[config.mk]
export PLATFORM = asap7
export DESIGN_NAME = branch_resolver
export DESIGN_NICKNAME = d
export VERILOG_FILES = /design/src/rtl/branch_resolver.sv
export SDC_FILE = /design/constraint.sdc
export NUM_CORES = 1
export LEC_CHECK = 0
export ABC_AREA = 1
export BUFFER_PORTS_ARGS = -buffer_cell BUFx2_ASAP7_75t_R
export CORE_MARGIN = 2
export CORE_UTILIZATION = 60
export CORNER = TC
export CTS_CLUSTER_DIAMETER = 25
export DETAILED_ROUTE_END_ITERATION = 6
export PLACE_DENSITY_LB_ADDON = 0.1
export SYNTH_ARGS = -nofsm -noshare
export SYNTH_HDL_FRONTEND = slang
export SYNTH_SLANG_ARGS = --single-unit
[constraint.sdc]
# times in ps, capacitances in fF
create_clock -name clk -period 450 [get_ports clk]
set_clock_uncertainty 5 [all_clocks]
set_input_delay 45 -clock clk [delete_from_list [all_inputs] [get_ports clk]]
set_output_delay 45 -clock clk [all_outputs]
set_load 3 [all_outputs]
[src/rtl/branch_resolver.sv]
// rtl/branch_resolver.sv - ALU flag capture, conditional branch resolution, redirect and flush sequencing
module branch_resolver #(
  parameter int ADDR_WIDTH   = 16,
  parameter int FLUSH_CYCLES = 2,
  parameter int COUNT_WIDTH  = 16
) (
  input  logic                   clk,
  input  logic                   reset,
  input  logic                   flag_we,
  input  logic                   zero_in,
  input  logic                   less_in,
  input  logic                   greater_in,
  input  logic                   branch_valid,
  input  logic [2:0]             branch_cond,
  input  logic [ADDR_WIDTH-1:0]  branch_target,
  output logic [2:0]             flags_q,
  output logic                   resolved,
  output logic                   taken,
  output logic [ADDR_WIDTH-1:0]  redirect_pc,
  output logic                   flush,
  output logic [COUNT_WIDTH-1:0] taken_count
);

  typedef enum logic {IDLE, FLUSH} state_t;

  localparam logic [3:0] FLUSH_LOAD = 4'(FLUSH_CYCLES - 1);

  state_t     state_q;
  logic [3:0] flush_cnt_q;
  logic [2:0] eff_flags;
  logic       cond_true;

  // A compare issued alongside the branch is forwarded so the branch sees fresh flags.
  always_comb begin
    eff_flags = (flag_we && branch_valid) ? {zero_in, less_in, greater_in} : flags_q;
    cond_true = 1'b0;
    case (branch_cond)
      3'd0:    cond_true = 1'b1;
      3'd1:    cond_true = eff_flags[2];
      3'd2:    cond_true = !eff_flags[2];
      3'd3:    cond_true = eff_flags[1];
      3'd4:    cond_true = eff_flags[1] | eff_flags[2];
      3'd5:    cond_true = eff_flags[0];
      3'd6:    cond_true = eff_flags[0] | eff_flags[2];
      default: cond_true = 1'b0;
    endcase
  end

  always_ff @(posedge clk) begin
    if (reset) begin
      state_q     <= IDLE;
      flush_cnt_q <= 4'd0;
      flags_q     <= 3'b000;
      resolved    <= 1'b0;
      taken       <= 1'b0;
      redirect_pc <= '0;
      flush       <= 1'b0;
      taken_count <= '0;
    end else begin
      resolved <= 1'b0;
      taken    <= 1'b0;
      case (state_q)
        IDLE: begin
          flush <= 1'b0;
          if (flag_we) flags_q <= {zero_in, less_in, greater_in};
          if (branch_valid) begin
            resolved <= 1'b1;
            if (cond_true) begin
              taken       <= 1'b1;
              redirect_pc <= branch_target;
              flush       <= 1'b1;
              if (taken_count != '1) taken_count <= taken_count + COUNT_WIDTH'(1);
              if (FLUSH_CYCLES > 1) begin
                state_q     <= FLUSH;
                flush_cnt_q <= FLUSH_LOAD;
              end
            end
          end
        end
        FLUSH: begin
          // Squashed instructions neither update flags nor resolve here.
          if (flush_cnt_q != 4'd0) begin
            flush_cnt_q <= flush_cnt_q - 4'd1;
          end else begin
            flush   <= 1'b0;
            state_q <= IDLE;
          end
        end
        default: state_q <= IDLE;
      endcase
    end
  end

endmodule
==> results of run 1 <==
==> power breakdown <==
group          switching (mW)  internal, mW  total, mW
Sequential            0.00526         0.122      0.127
Clock                  0.0380        0.0447     0.0828
Combinational          0.0355        0.0214     0.0569
Total                  0.0788         0.188      0.266
==> worst min-delay path by stage <==
stage                      end  cells past startpoint             start
2_1_floorplan   redirect_pc[0]                      2  branch_target[0]
3_3_place_gp   redirect_pc[14]                      1   redirect_pc[14]
3_5_place_dp   redirect_pc[15]                      1   redirect_pc[15]
4_1_cts         redirect_pc[4]                      3  branch_target[4]
5_1_grt               resolved                      2      branch_valid
6_report              resolved                      2      branch_valid
==> area by class of cell <==
cell class              instances  area [µm²]
multi-input cells             188        22.8
fillers                       348        16.3
flip-flops and latches         43        12.5
repair buffers                 83        6.17
inverters                      54        2.39
well taps                      58        1.69
clock buffers                   8        1.08
==> metal layers <==
metal  vias to the layer above  part of all wire (%)  GRT usage (%)  wire, µm
M5                           0                   5.9           2.42        44
M6                           0                     0              0         0
M2                        1387                    37           12.2       276
M4                          39                   7.1           2.84        53
M1                        1108                     -              -         -
M3                         101                    50           13.2       373
M7                           -                     0              0         0
==> synth_stat cells <==
cell and n:
AND2x2 5, AND2x4 1, AND3x1 4, AND4x1 1
AO21x1 2, AOI211x1 17, AOI21x1 21, BUFx2 4
BUFx3 4, BUFx4f 2, BUFx6f 5, DFFHQNx1 43
INVx1 52, INVx2 2, NAND2x1 22, NAND2x2 2
NAND3x1 21, NAND3x2 1, NOR2x1 34, NOR2x2 5
NOR3x1 4, OA211x2 3, OA21x2 3, OAI21x1 28
OR2x2 1, OR3x1 1, OR4x1 1, XOR2x2 11
==> logic make-up (layout without fill, tap and decap cells) <==
kind of cell | count (synthesis) | in the layout | synth area share, %
flops | 43 | 43 | 31.9
compound gates | 74 | 74 | 24.2
simple gates | 103 | 103 | 29.3
buf+inv | 69 | 145 | 10.2
xor+xnor | 11 | 11 | 4.48
==> timing repair <==
action	4_1_cts	5_1_grt
setup endpoints to repair	0	0
hold buffers	5	11
hold endpoints to repair	5	11
==> sequential cells by signal, indices dropped and copies added, names as in the netlist <==
signal       flops
state_q          1
taken_count     16
redirect_pc     16
flush_cnt_q      4
flush            1
flags_q          3
resolved         1
taken            1
==> placed cells by master (no fill, tap or decap), drive strengths merged, types with 11 or more instances in the layout <==
cell type,n
AOI21,21
AOI211,17
BUF,91
DFFHQN,43
INV,54
NAND2,24
NAND3,22
NOR2,39
OAI21,28
XOR2,11
==> impl.org, run 1 <==
** Drt
- Summing over every cut layer, the via total after detailed routing is 2635.
- After detailed routing, the number of remaining DRC violations is 0.
- Number of iterations in the first detailed-routing pass :: 4
- For this block, the routed nets add up to 749 µm of wire.
- Dividing the detail-routed wire length by the instance count gives 1.73 µm.
- The detail route stage leaves a number of antenna-violating nets equal to 0.
- Routed vias/inst :: 6.07
- In this run, the number of DRC markers left after iteration 0 of detailed routing was 31.

** Worst setup path
- Among the stages of the critical path, the cell type that occurs most often is NOR3x1.
- End of the critical path :: taken_count[7]
- STA classifies the critical path endpoint as a flip-flop.
- Together, buffers and inverters on the worst path number 1.
- Cell family with most CP delay :: simple AND/OR/NAND/NOR gates
- At the worst endpoint, the arrival time is 393 ps.
- Largest stage delay on the critical path :: 77 ps
- Critical-path top delay cell :: DFFHQNx1
- CP startpoint kind :: flip-flop
- In this run the number of cells on the critical path is 8.
- Walking the worst path, the cells encountered are NOR2x2 > NAND3x1 > NOR3x1 > NAND2x1 > NOR3x1 > BUFx3 > OAI21x1 > AOI21x1.
- Setup slack on the worst reg-to-reg path comes out at 104 ps.
- Data on the critical path is required at its endpoint by 497 ps.
- Type of the worst setup path :: flip-flop to flip-flop
- In this run the worst setup path begins at taken_count[0].
- Of all nets on the critical path, the largest fanout is 9.
- Worst flop-to-flop path endpoint :: taken_count[7]
- The startpoint identified for the worst register-to-register timing path is taken_count[0].
- Counting cells, the worst reg-to-reg path comes to 8.

** Synth
- For this run, the number of Yosys warnings is 1.
- Synth top area cells :: DFFHQNx1 32%, NAND3x1 8.6%, OAI21x1 8.3%
- Flip-flop and latch count after synthesis :: 43
- The cell area that synthesis handed to floorplanning was 39.4 µm².
- The synthesized design spends more area on one cell type than any other, namely DFFHQNx1.
- After synthesis, flip-flops and latches occupy 31.9% of the total area.
- Post-synthesis net count :: 326
- Counting distinct cell types in the post-synthesis netlist gives 28.
- Post-synthesis instance total :: 300
- The share of synthesized area in the top cell type comes to 31.9%.
- Post-Syn Area per Cell :: 0.131 µm²

** Status
- The run finished with clean final reports.

** STA
- Based on the critical path, the design can be clocked at up to 2890 MHz.
- Tmin final :: 346 ps
- Number of hold violations in the final report :: 0
- Worst slack on hold paths :: 10.2 ps
- Final WS setup :: 104 ps
- After routing, the total negative slack on setup checks comes to 0 ps.
- Unrepaired setup endpoints after global routing :: no
- Final Cycle Share :: 76.9%
- The max-slew violation count came to 0.
- Measured slew at the worst slew-check pin :: 188 ps
- Setup violations remaining at the end of the flow were counted as 0.
- Max-slew headroom :: 41.1%

** Die
- The floorplan has 29 rows.
- Effective utilization at floorplan :: 62.5%
- The die covers 146 µm².
- Standard cell core area :: 63.0 µm²
- In this run the count of I/O pins placed on the die edge is 64.
- The die is 12.1 µm wide.
- In this run the vertical extent of the chip is 12.1 µm.

** CTS
- The tree is rooted in a BUFx2.
- The clock passes through at most 2 buffers.
- CTS built an H-tree with a depth of 2.
- Setup Buffers After CTS :: 0
- Number of buffers created by CTS :: 5
- The later pin in the worst-skew pair is clocked with a latency of 55 ps.
- After clock tree synthesis, the clock-pin slew on the worst setup and hold paths is 40 ps.
- TritonCTS built the clock tree.
- Gates resized, CTS repair :: 0
- Clock Sinks :: 43

** Placed design
- OpenSTA, run right after detailed placement, puts the worst setup slack at 113 ps.
- Port buffering added 63 buffers.
- Cells after DPL :: 410
- At the end of routability-driven placement, the weighted congestion stood at 0.561.
- Once detailed placement completed, the half-perimeter wirelength came to 579 µm.
- Total placed instance area :: 44.4 µm²

** Final layout
- From synthesis to final layout, the design area changed by 18.6%.
- Antenna cells :: 0
- Post-route cell area :: 46.7 µm²
- Non-filler cells, final :: 434
- The post-route netlist has 33.2% of its cells at a drive strength greater than 1.
- NumNets Final :: 401
- For this run, the share of the core covered by cells in the final layout is 74.1%.

** GRT
- The total overflow left after global routing is 0.
- Entering global routing, the biggest net connects 36 pins.
- Number of global-route vias before repair :: 2608
- Global-route usage over all layers :: 6.32%
- First-pass GRT wire length :: 1240 µm

** Power and ir drop
- Cell Pwr Density :: 5710 mW/mm²
- Static leakage power :: 38.0 nW
- VDD IR-drop max :: 1.45 mV
- Final total power :: 266 µW

** Worst hold path
- The path class of the tightest hold or removal check is input pin to flip-flop.

** Job
- Max-cap violations in this run came to 0.
Note: power is estimated with default switching activity, not from simulation.
==> inputs of run 2 (changes only) <==
CORE_UTILIZATION = 50   (was 60)
clock period = 310 ps   (was 450 ps; I/O delays follow)
==> run 2 against run 1 <==
Effect of this change:
- die area increased by 13%
- setup slack got worse by 95 ps
- count of clock-buffer cells in the layout unchanged
- sequential power increased by 44%
- critical path type unchanged
==> impl.org, run 2 (synthesized netlist as in run 1, its figures left out) <==
** STA
- Setup violations remaining at the end of the flow were counted as 0.
- Final WS setup :: 9.46 ps
- The hold violation count in the final report was 0.
- Total count of max-transition violations in the final report :: 0
- For the pin with the worst max-slew slack, the measured transition is 135 ps.
- Max-slew headroom :: 57.8%
- Static timing analysis puts the maximum clock frequency at 3330 MHz.
- Final sum of negative setup slack :: 0 ps
- Dividing the final minimum period by the clock period gives 96.9%.
- Worst slack on hold paths :: 3.77 ps
- The worst path in the final design needs a cycle of 301 ps, including I/O delays and setup.
- Unrepaired setup endpoints after global routing :: no

** CTS
- Buffers inserted during clock tree synthesis total 5.
- Once the clock tree was built, the resizer swapped 0 gates to a different size.
- Clock Sinks :: 43
- Clock-pin slew was measured on the worst setup and hold paths at 43 ps.
- TritonCTS clock tree :: built
- The H-tree generated during clock tree synthesis spans 2 levels.
- The clock passes through at most 2 buffers.
- The later pin in the worst-skew pair is clocked with a latency of 57 ps.
- Cell at the root of the clock tree :: BUFx2

** Placed design
- Cells after DPL :: 426
- Total placed instance area :: 45.6 µm²
- Routability-driven placement finished with a final weighted congestion of 0.530.
- # port buffers :: 63
- Prior to clock tree synthesis, the placed netlist has a worst setup slack of 13.4 ps.
- The wire-length estimate of the detail-placed layout is 568 µm.

** Worst setup path
- The critical path goes through NOR2x2 > NAND2x1 > NOR2x1 > NAND3x1 > NOR2x2 > NAND3x2 > BUFx6f > NAND3x1 > AOI21x1.
- Number of buffers and inverters on the critical path :: 1
- The worst setup path is of the flip-flop to flip-flop kind.
- STA classifies the critical path endpoint as a flip-flop.
- Cell family with most CP delay :: simple AND/OR/NAND/NOR gates
- Along the worst path, the maximum fanout reaches 13.
- Critical-path top delay cell :: DFFHQNx1
- STA classifies the critical path startpoint as a flip-flop.
- STA puts the critical path data arrival time at 337 ps.
- Largest stage delay on the critical path :: 76 ps
- At the worst endpoint, the required time is 347 ps.

** Final layout
- The finished layout holds 469 standard cells, fillers aside.
- Share of final-layout standard cells stronger than drive strength 1 :: 38.0%
- NumNets Final :: 430
- Most frequent standard cell in the layout excluding fill and tap cells :: BUFx2
- Antenna cells :: 0
- The finished cells cover 49.7 µm².
- The library cells used most frequently in the layout, excluding fill and tap cells, are 101 x BUFx2, 52 x INVx1, 43 x DFFHQNx1.
- The area growth from synthesis to layout is 26.3%.
- Registers with the most flip-flops :: redirect_pc x16, taken_count x16, flush_cnt_q x4

** Power and ir drop
- Combinational cells account for 21.3% of the total power.
- Dividing total power by cell area gives a power density of 8590 mW/mm².
- Clock network fraction of total power :: 35.8%
- Sequential group share of total power :: 43.0%
- Sw Pwr :: 119 µW
- The internal power of the cells totals 307 µW.
- Of the total power, the share spent switching nets is 28.0%.
- In this run the static leakage power is 42.3 nW.
- Across the VDD grid, the largest voltage drop is 2.68 mV.

** Die
- The total area inside the core boundary comes to 76.0 µm².
- The die is 12.9 µm wide.
- Height of the die :: 12.9 µm
- Row Count :: 32
- The floorplan step defined a die boundary enclosing 166 µm².
- Ports placed on the boundary :: 64
- The initial utilization of the core area, before any placement, comes to 51.7%.

** GRT
- M3 usage in global routing :: 11.9%
- Summed over all layers, the global routing overflow is 0.
- The first global-routing pass estimated 1230 µm of wire.
- Maximum number of pins on one net before global-route repair :: 23
- M4 routing resource usage after global routing :: 2.60%
- Global routing consumed, on the M2 layer, 10.7% of the routing resources.
- Number of global-route vias before repair :: 2687
- Global routing used 5.62% of the available tracks.
- GRT busiest layer :: M3

** Drt
- Using the TritonRoute via totals, the vias-per-cell ratio works out to 5.86.
- After detailed routing, the number of remaining DRC violations is 0.
- Number of vias after detailed routing :: 2746
- After the first detailed-routing iteration, the DRC count stood at 89.
- For this block, the routed nets add up to 735 µm of wire.
- Residual antenna-violating net count after detailed routing :: 0
- Dividing the detail-routed wire length by the instance count gives 1.57 µm.
- The first TritonRoute pass finished after 4 iterations.

** Job
- Maximum capacitance violations :: 0

** Status
- Outcome :: finished clean

** Worst hold path
- The tightest min-delay check is of the input pin to flip-flop type.
==> run 2: layout make-up <==
type	instances	area [µm²]
tap	64	1.87
multi-input combinational	188	22.8
clock buffer	8	1.44
fill	437	26.4
timing repair buffer	112	8.63
inverter	54	2.39
sequential	43	12.5
==> run 2: final timing paths <==
path,startpoint,endpoint,slack [ps],depth (start not counted)
worst max-delay path,taken_count[1],taken_count[11],9,9
worst min-delay path,branch_target[9],redirect_pc[9],4,4
worst max register to register,taken_count[1],taken_count[11],9,9
worst min register to register,redirect_pc[9],redirect_pc[9],51,1
==> run 2: power by group through the flow <==
stage	combinational, mW	sequential, mW	clock, mW
3_3_place_gp	0.0847	0.191	0
3_5_place_dp	0.0849	0.191	0
2_1_floorplan	0.0641	0.191	0
4_1_cts	0.0911	0.183	0.154
5_1_grt	0.0963	0.184	0.160
6_report	0.0907	0.183	0.153
==> run 2: worst register-to-register path, delay by kind of cell, from the launching register on <==
kind	cells	stage delay [ps]
DFF	1	76
AOI/OAI and AO/OA	1	13
and+or+nand+nor	7	162
buffers and inverters	1	30
==> run 2: layer usage <==
layer  vias up  wire (µm)  share of wire, %
M3          93        373                51
M4          51         51               6.9
M1        1166          -                 -
M6           0          0                 0
M5           0         43               5.9
M2        1436        267                36
M7           -          0                 0
==> run 2: repair_timing <==
action / in CTS / in global routing
hold buffers: 28 / 5
endpoints found under the setup margin: 0 / 13
setup buffers: 0 / 2
endpoints found under the hold margin: 20 / 5
==> run 2: metrics by stage <==
| stage | power, mW | util, % |
|---|---|---|
| after global routing | 0.440 | 65.3 |
| after CTS | 0.428 | 64.6 |
| after detailed placement | 0.276 | 60.0 |
| final | 0.427 | 65.3 |
| after global placement | 0.275 | 60.0 |
| after floorplan | 0.255 | - |
==> inputs of run 3 (changes only) <==
PLACE_DENSITY = 0.81   (was not set)
PLACE_DENSITY_LB_ADDON = not set   (was 0.1)
REMOVE_ABC_BUFFERS = 1   (was not set)
==> run 3 against run 2 <==
Effect of this change:
- sequential power about the same
- wire length increased by 1.6%
- non-clock buffer count down 13
- hold slack got worse by 2.2 ps
- first-iteration DRC count is 35% lower
- count of clock-buffer cells in the layout decreased by 1
- die area unchanged
- final cell count down 3.0%
- fmax grew 2.1%
- largest power group unchanged
- critical path type unchanged
- sequential cell count unchanged
- critical path depth is 1 lower
- combinational power decreased by 3.9%
==> impl.org, run 3 (synthesized netlist as in run 1, its figures left out) <==
** Status
- Outcome :: finished clean

** Final layout
- Post-route cell area :: 48.0 µm²
- The top cell types in the final layout, fill and taps aside, are 88 x BUFx2, 52 x INVx1, 43 x DFFHQNx1.
- The library cell used most frequently in the layout, excluding fill and tap cells, is BUFx2.
- The repair_antennas step left the layout with diodes totalling 0.
- Layout overhead on the synthesized area :: 22.1%
- Registers with the most flip-flops :: redirect_pc x16, taken_count x16, flush_cnt_q x4
- Share of final-layout standard cells stronger than drive strength 1 :: 35.8%
- Non-filler cells, final :: 455
- NumNets Final :: 417

** STA
- Final sum of negative setup slack :: 0 ps
- Fmax achieved :: 3400 MHz
- Measured slew at the worst slew-check pin :: 97.5 ps
- Final Cycle Share :: 94.9%
- Unrepaired setup endpoints after global routing :: no
- Total count of max-transition violations in the final report :: 0
- Worst slack on hold paths :: 1.61 ps
- In this run the tightest slew margin relative to its limit is 69.5%.
- The hold violation count in the final report came to 0.
- Final setup violation count :: 0
- Tmin final :: 294 ps

** GRT
- Global routing consumed, over all layers together, 5.70% of the routing resources.
- The via count of the first global-routing pass was 2740.
- GR Overflow Total :: 0
- First-pass GRT wire length :: 1260 µm
- Maximum number of pins on one net before global-route repair :: 30

** Worst hold path
- Class of the tightest hold or removal check :: input pin to flip-flop

** Power and ir drop
- VDD IR-drop max :: 1.82 mV
- Combinational power share :: 24.4%
- Cell Pwr Density :: 7460 mW/mm²
- Sequential group share of total power :: 51.3%
- Total internal power :: 247 µW
- Sw Pwr :: 112 µW
- Static leakage power :: 40.5 nW
- The design draws 358 µW.
- Switching share of power :: 31.2%
- Of the total power, the clock network draws 24.4%.

** Worst setup path
- Type of the worst setup path :: flip-flop to flip-flop
- Largest stage delay on the critical path :: 68 ps
- Among all stages on the critical path, the largest delay is contributed by DFFHQNx1.
- Critical Path End Type :: flip-flop
- Maximum fanout count along the critical path :: 29
- CP startpoint kind :: flip-flop
- At the worst endpoint, the required time is 344 ps.
- Worst path cell trace :: AOI21x1 > NOR3x1 > NOR2x1 > AOI21x1 > NAND2x2 > BUFx10 > NOR2x1 > AOI211x1
- The setup check on the worst reg-to-reg path leaves a slack of 16 ps.
- Critical Path AT :: 329 ps

** Die
- The floorplan has 32 rows.
- The die covers 166 µm².
- The total area inside the core boundary comes to 76.0 µm².
- In this run the vertical extent of the chip is 12.9 µm.
- In this run the horizontal extent of the chip is 12.9 µm.
- Ports placed on the boundary :: 64
- The initial utilization of the core area, before any placement, comes to 51.7%.

** Drt
- 1st-iter DRT viols :: 58
- Residual antenna-violating net count after detailed routing :: 0
- Routed vias/inst :: 5.88
- The detailed router put a total of 289 µm of wire on M2.
- Detail Route M4 WL :: 79 µm
- Residual DRC count :: 0
- Routed wl M3 :: 351 µm
- Summing over every cut layer, the via total after detailed routing is 2676.
- Avg WL per Cell :: 1.64 µm
- The final layout contains routed wiring with a total length of 747 µm.
- Number of iterations in the first detailed-routing pass :: 3

** CTS
- CTS HTree Levels :: 2
- CTS placed an instance of BUFx2 at the clock tree root.
- Number of buffers created by CTS :: 5
- TritonCTS built the clock tree.
- After clock tree synthesis, the clock-pin slew on the worst setup and hold paths is 38 ps.
- Clock Sinks :: 43
- The clock passes through at most 2 buffers.
- Clock insertion delay at the later pin of the skew report :: 55 ps

** Placed design
- After legalization and detailed placement, the total HPWL measured 588 µm.
- Once placement finished, the instance area stood at 45.8 µm².
- During placement, the flow inserted port buffers numbering 63.
- Cells after DPL :: 427
- Routability-driven placement finished with a final weighted congestion of 0.569.

** Job
- Max-cap violations in this run came to 0.
-- run 3: area by class of cell --
cell class,instances,area [µm²]
Clock buffer,7,0.685
Fill cell,385,28.0
Inverter,54,2.39
Multi-Input combinational cell,188,22.8
Sequential cell,43,12.5
Tap cell,64,1.87
Timing Repair Buffer,99,7.74
-- run 3: path summary, 6_finish.rpt --
check	start	endpoint	depth (start not counted)
setup reg to reg	flags_q[2]	redirect_pc[3]	8
hold reg to reg	redirect_pc[6]	redirect_pc[6]	1
hold / removal	reset	redirect_pc[5]	2
setup / recovery	flags_q[2]	redirect_pc[3]	8
-- run 3: critical path, delay by kind of cell (launching register included) --
kind / cells / cell delay, ps
simple gates: 4 / 85
compound gates: 3 / 76
flops: 1 / 68
buf+inv: 1 / 38
-- run 3: layer usage --
layer / vias up / share of wire (%) / track usage, %
M7: - / 0 / 0
M6: 0 / 0 / 0
M5: 0 / 3.5 / 1.85
M4: 32 / 11 / 3.15
M3: 124 / 47 / 11.1
M2: 1381 / 39 / 11.7
M1: 1139 / - / -
-- run 3: power by group through the flow --
stage / Sequential [mW] / Clock (mW) / Combinational [mW]
4_1_cts: 0.184 / 0.0884 / 0.0872
2_1_floorplan: 0.191 / 0 / 0.0533
3_3_place_gp: 0.191 / 0 / 0.0818
6_report: 0.184 / 0.0874 / 0.0872
3_5_place_dp: 0.191 / 0 / 0.0828
5_1_grt: 0.184 / 0.0934 / 0.0925
-- run 3: stage by stage --
step | utilization (%) | setup slack, ps
after CTS | 63.0 | 7.65
after floorplan | - | -41.3
final | 63.2 | 15.7
after global placement | 60.2 | 17.5
after detailed placement | 60.2 | 13.1
after global routing | 63.2 | 2.15
-- run 3: what timing repair did --
action,4_1_cts,5_1_grt
setup buffers,0,1
setup endpoints to repair,0,12
hold endpoints to repair,20,0
hold buffers,20,0
resized for setup,0,1
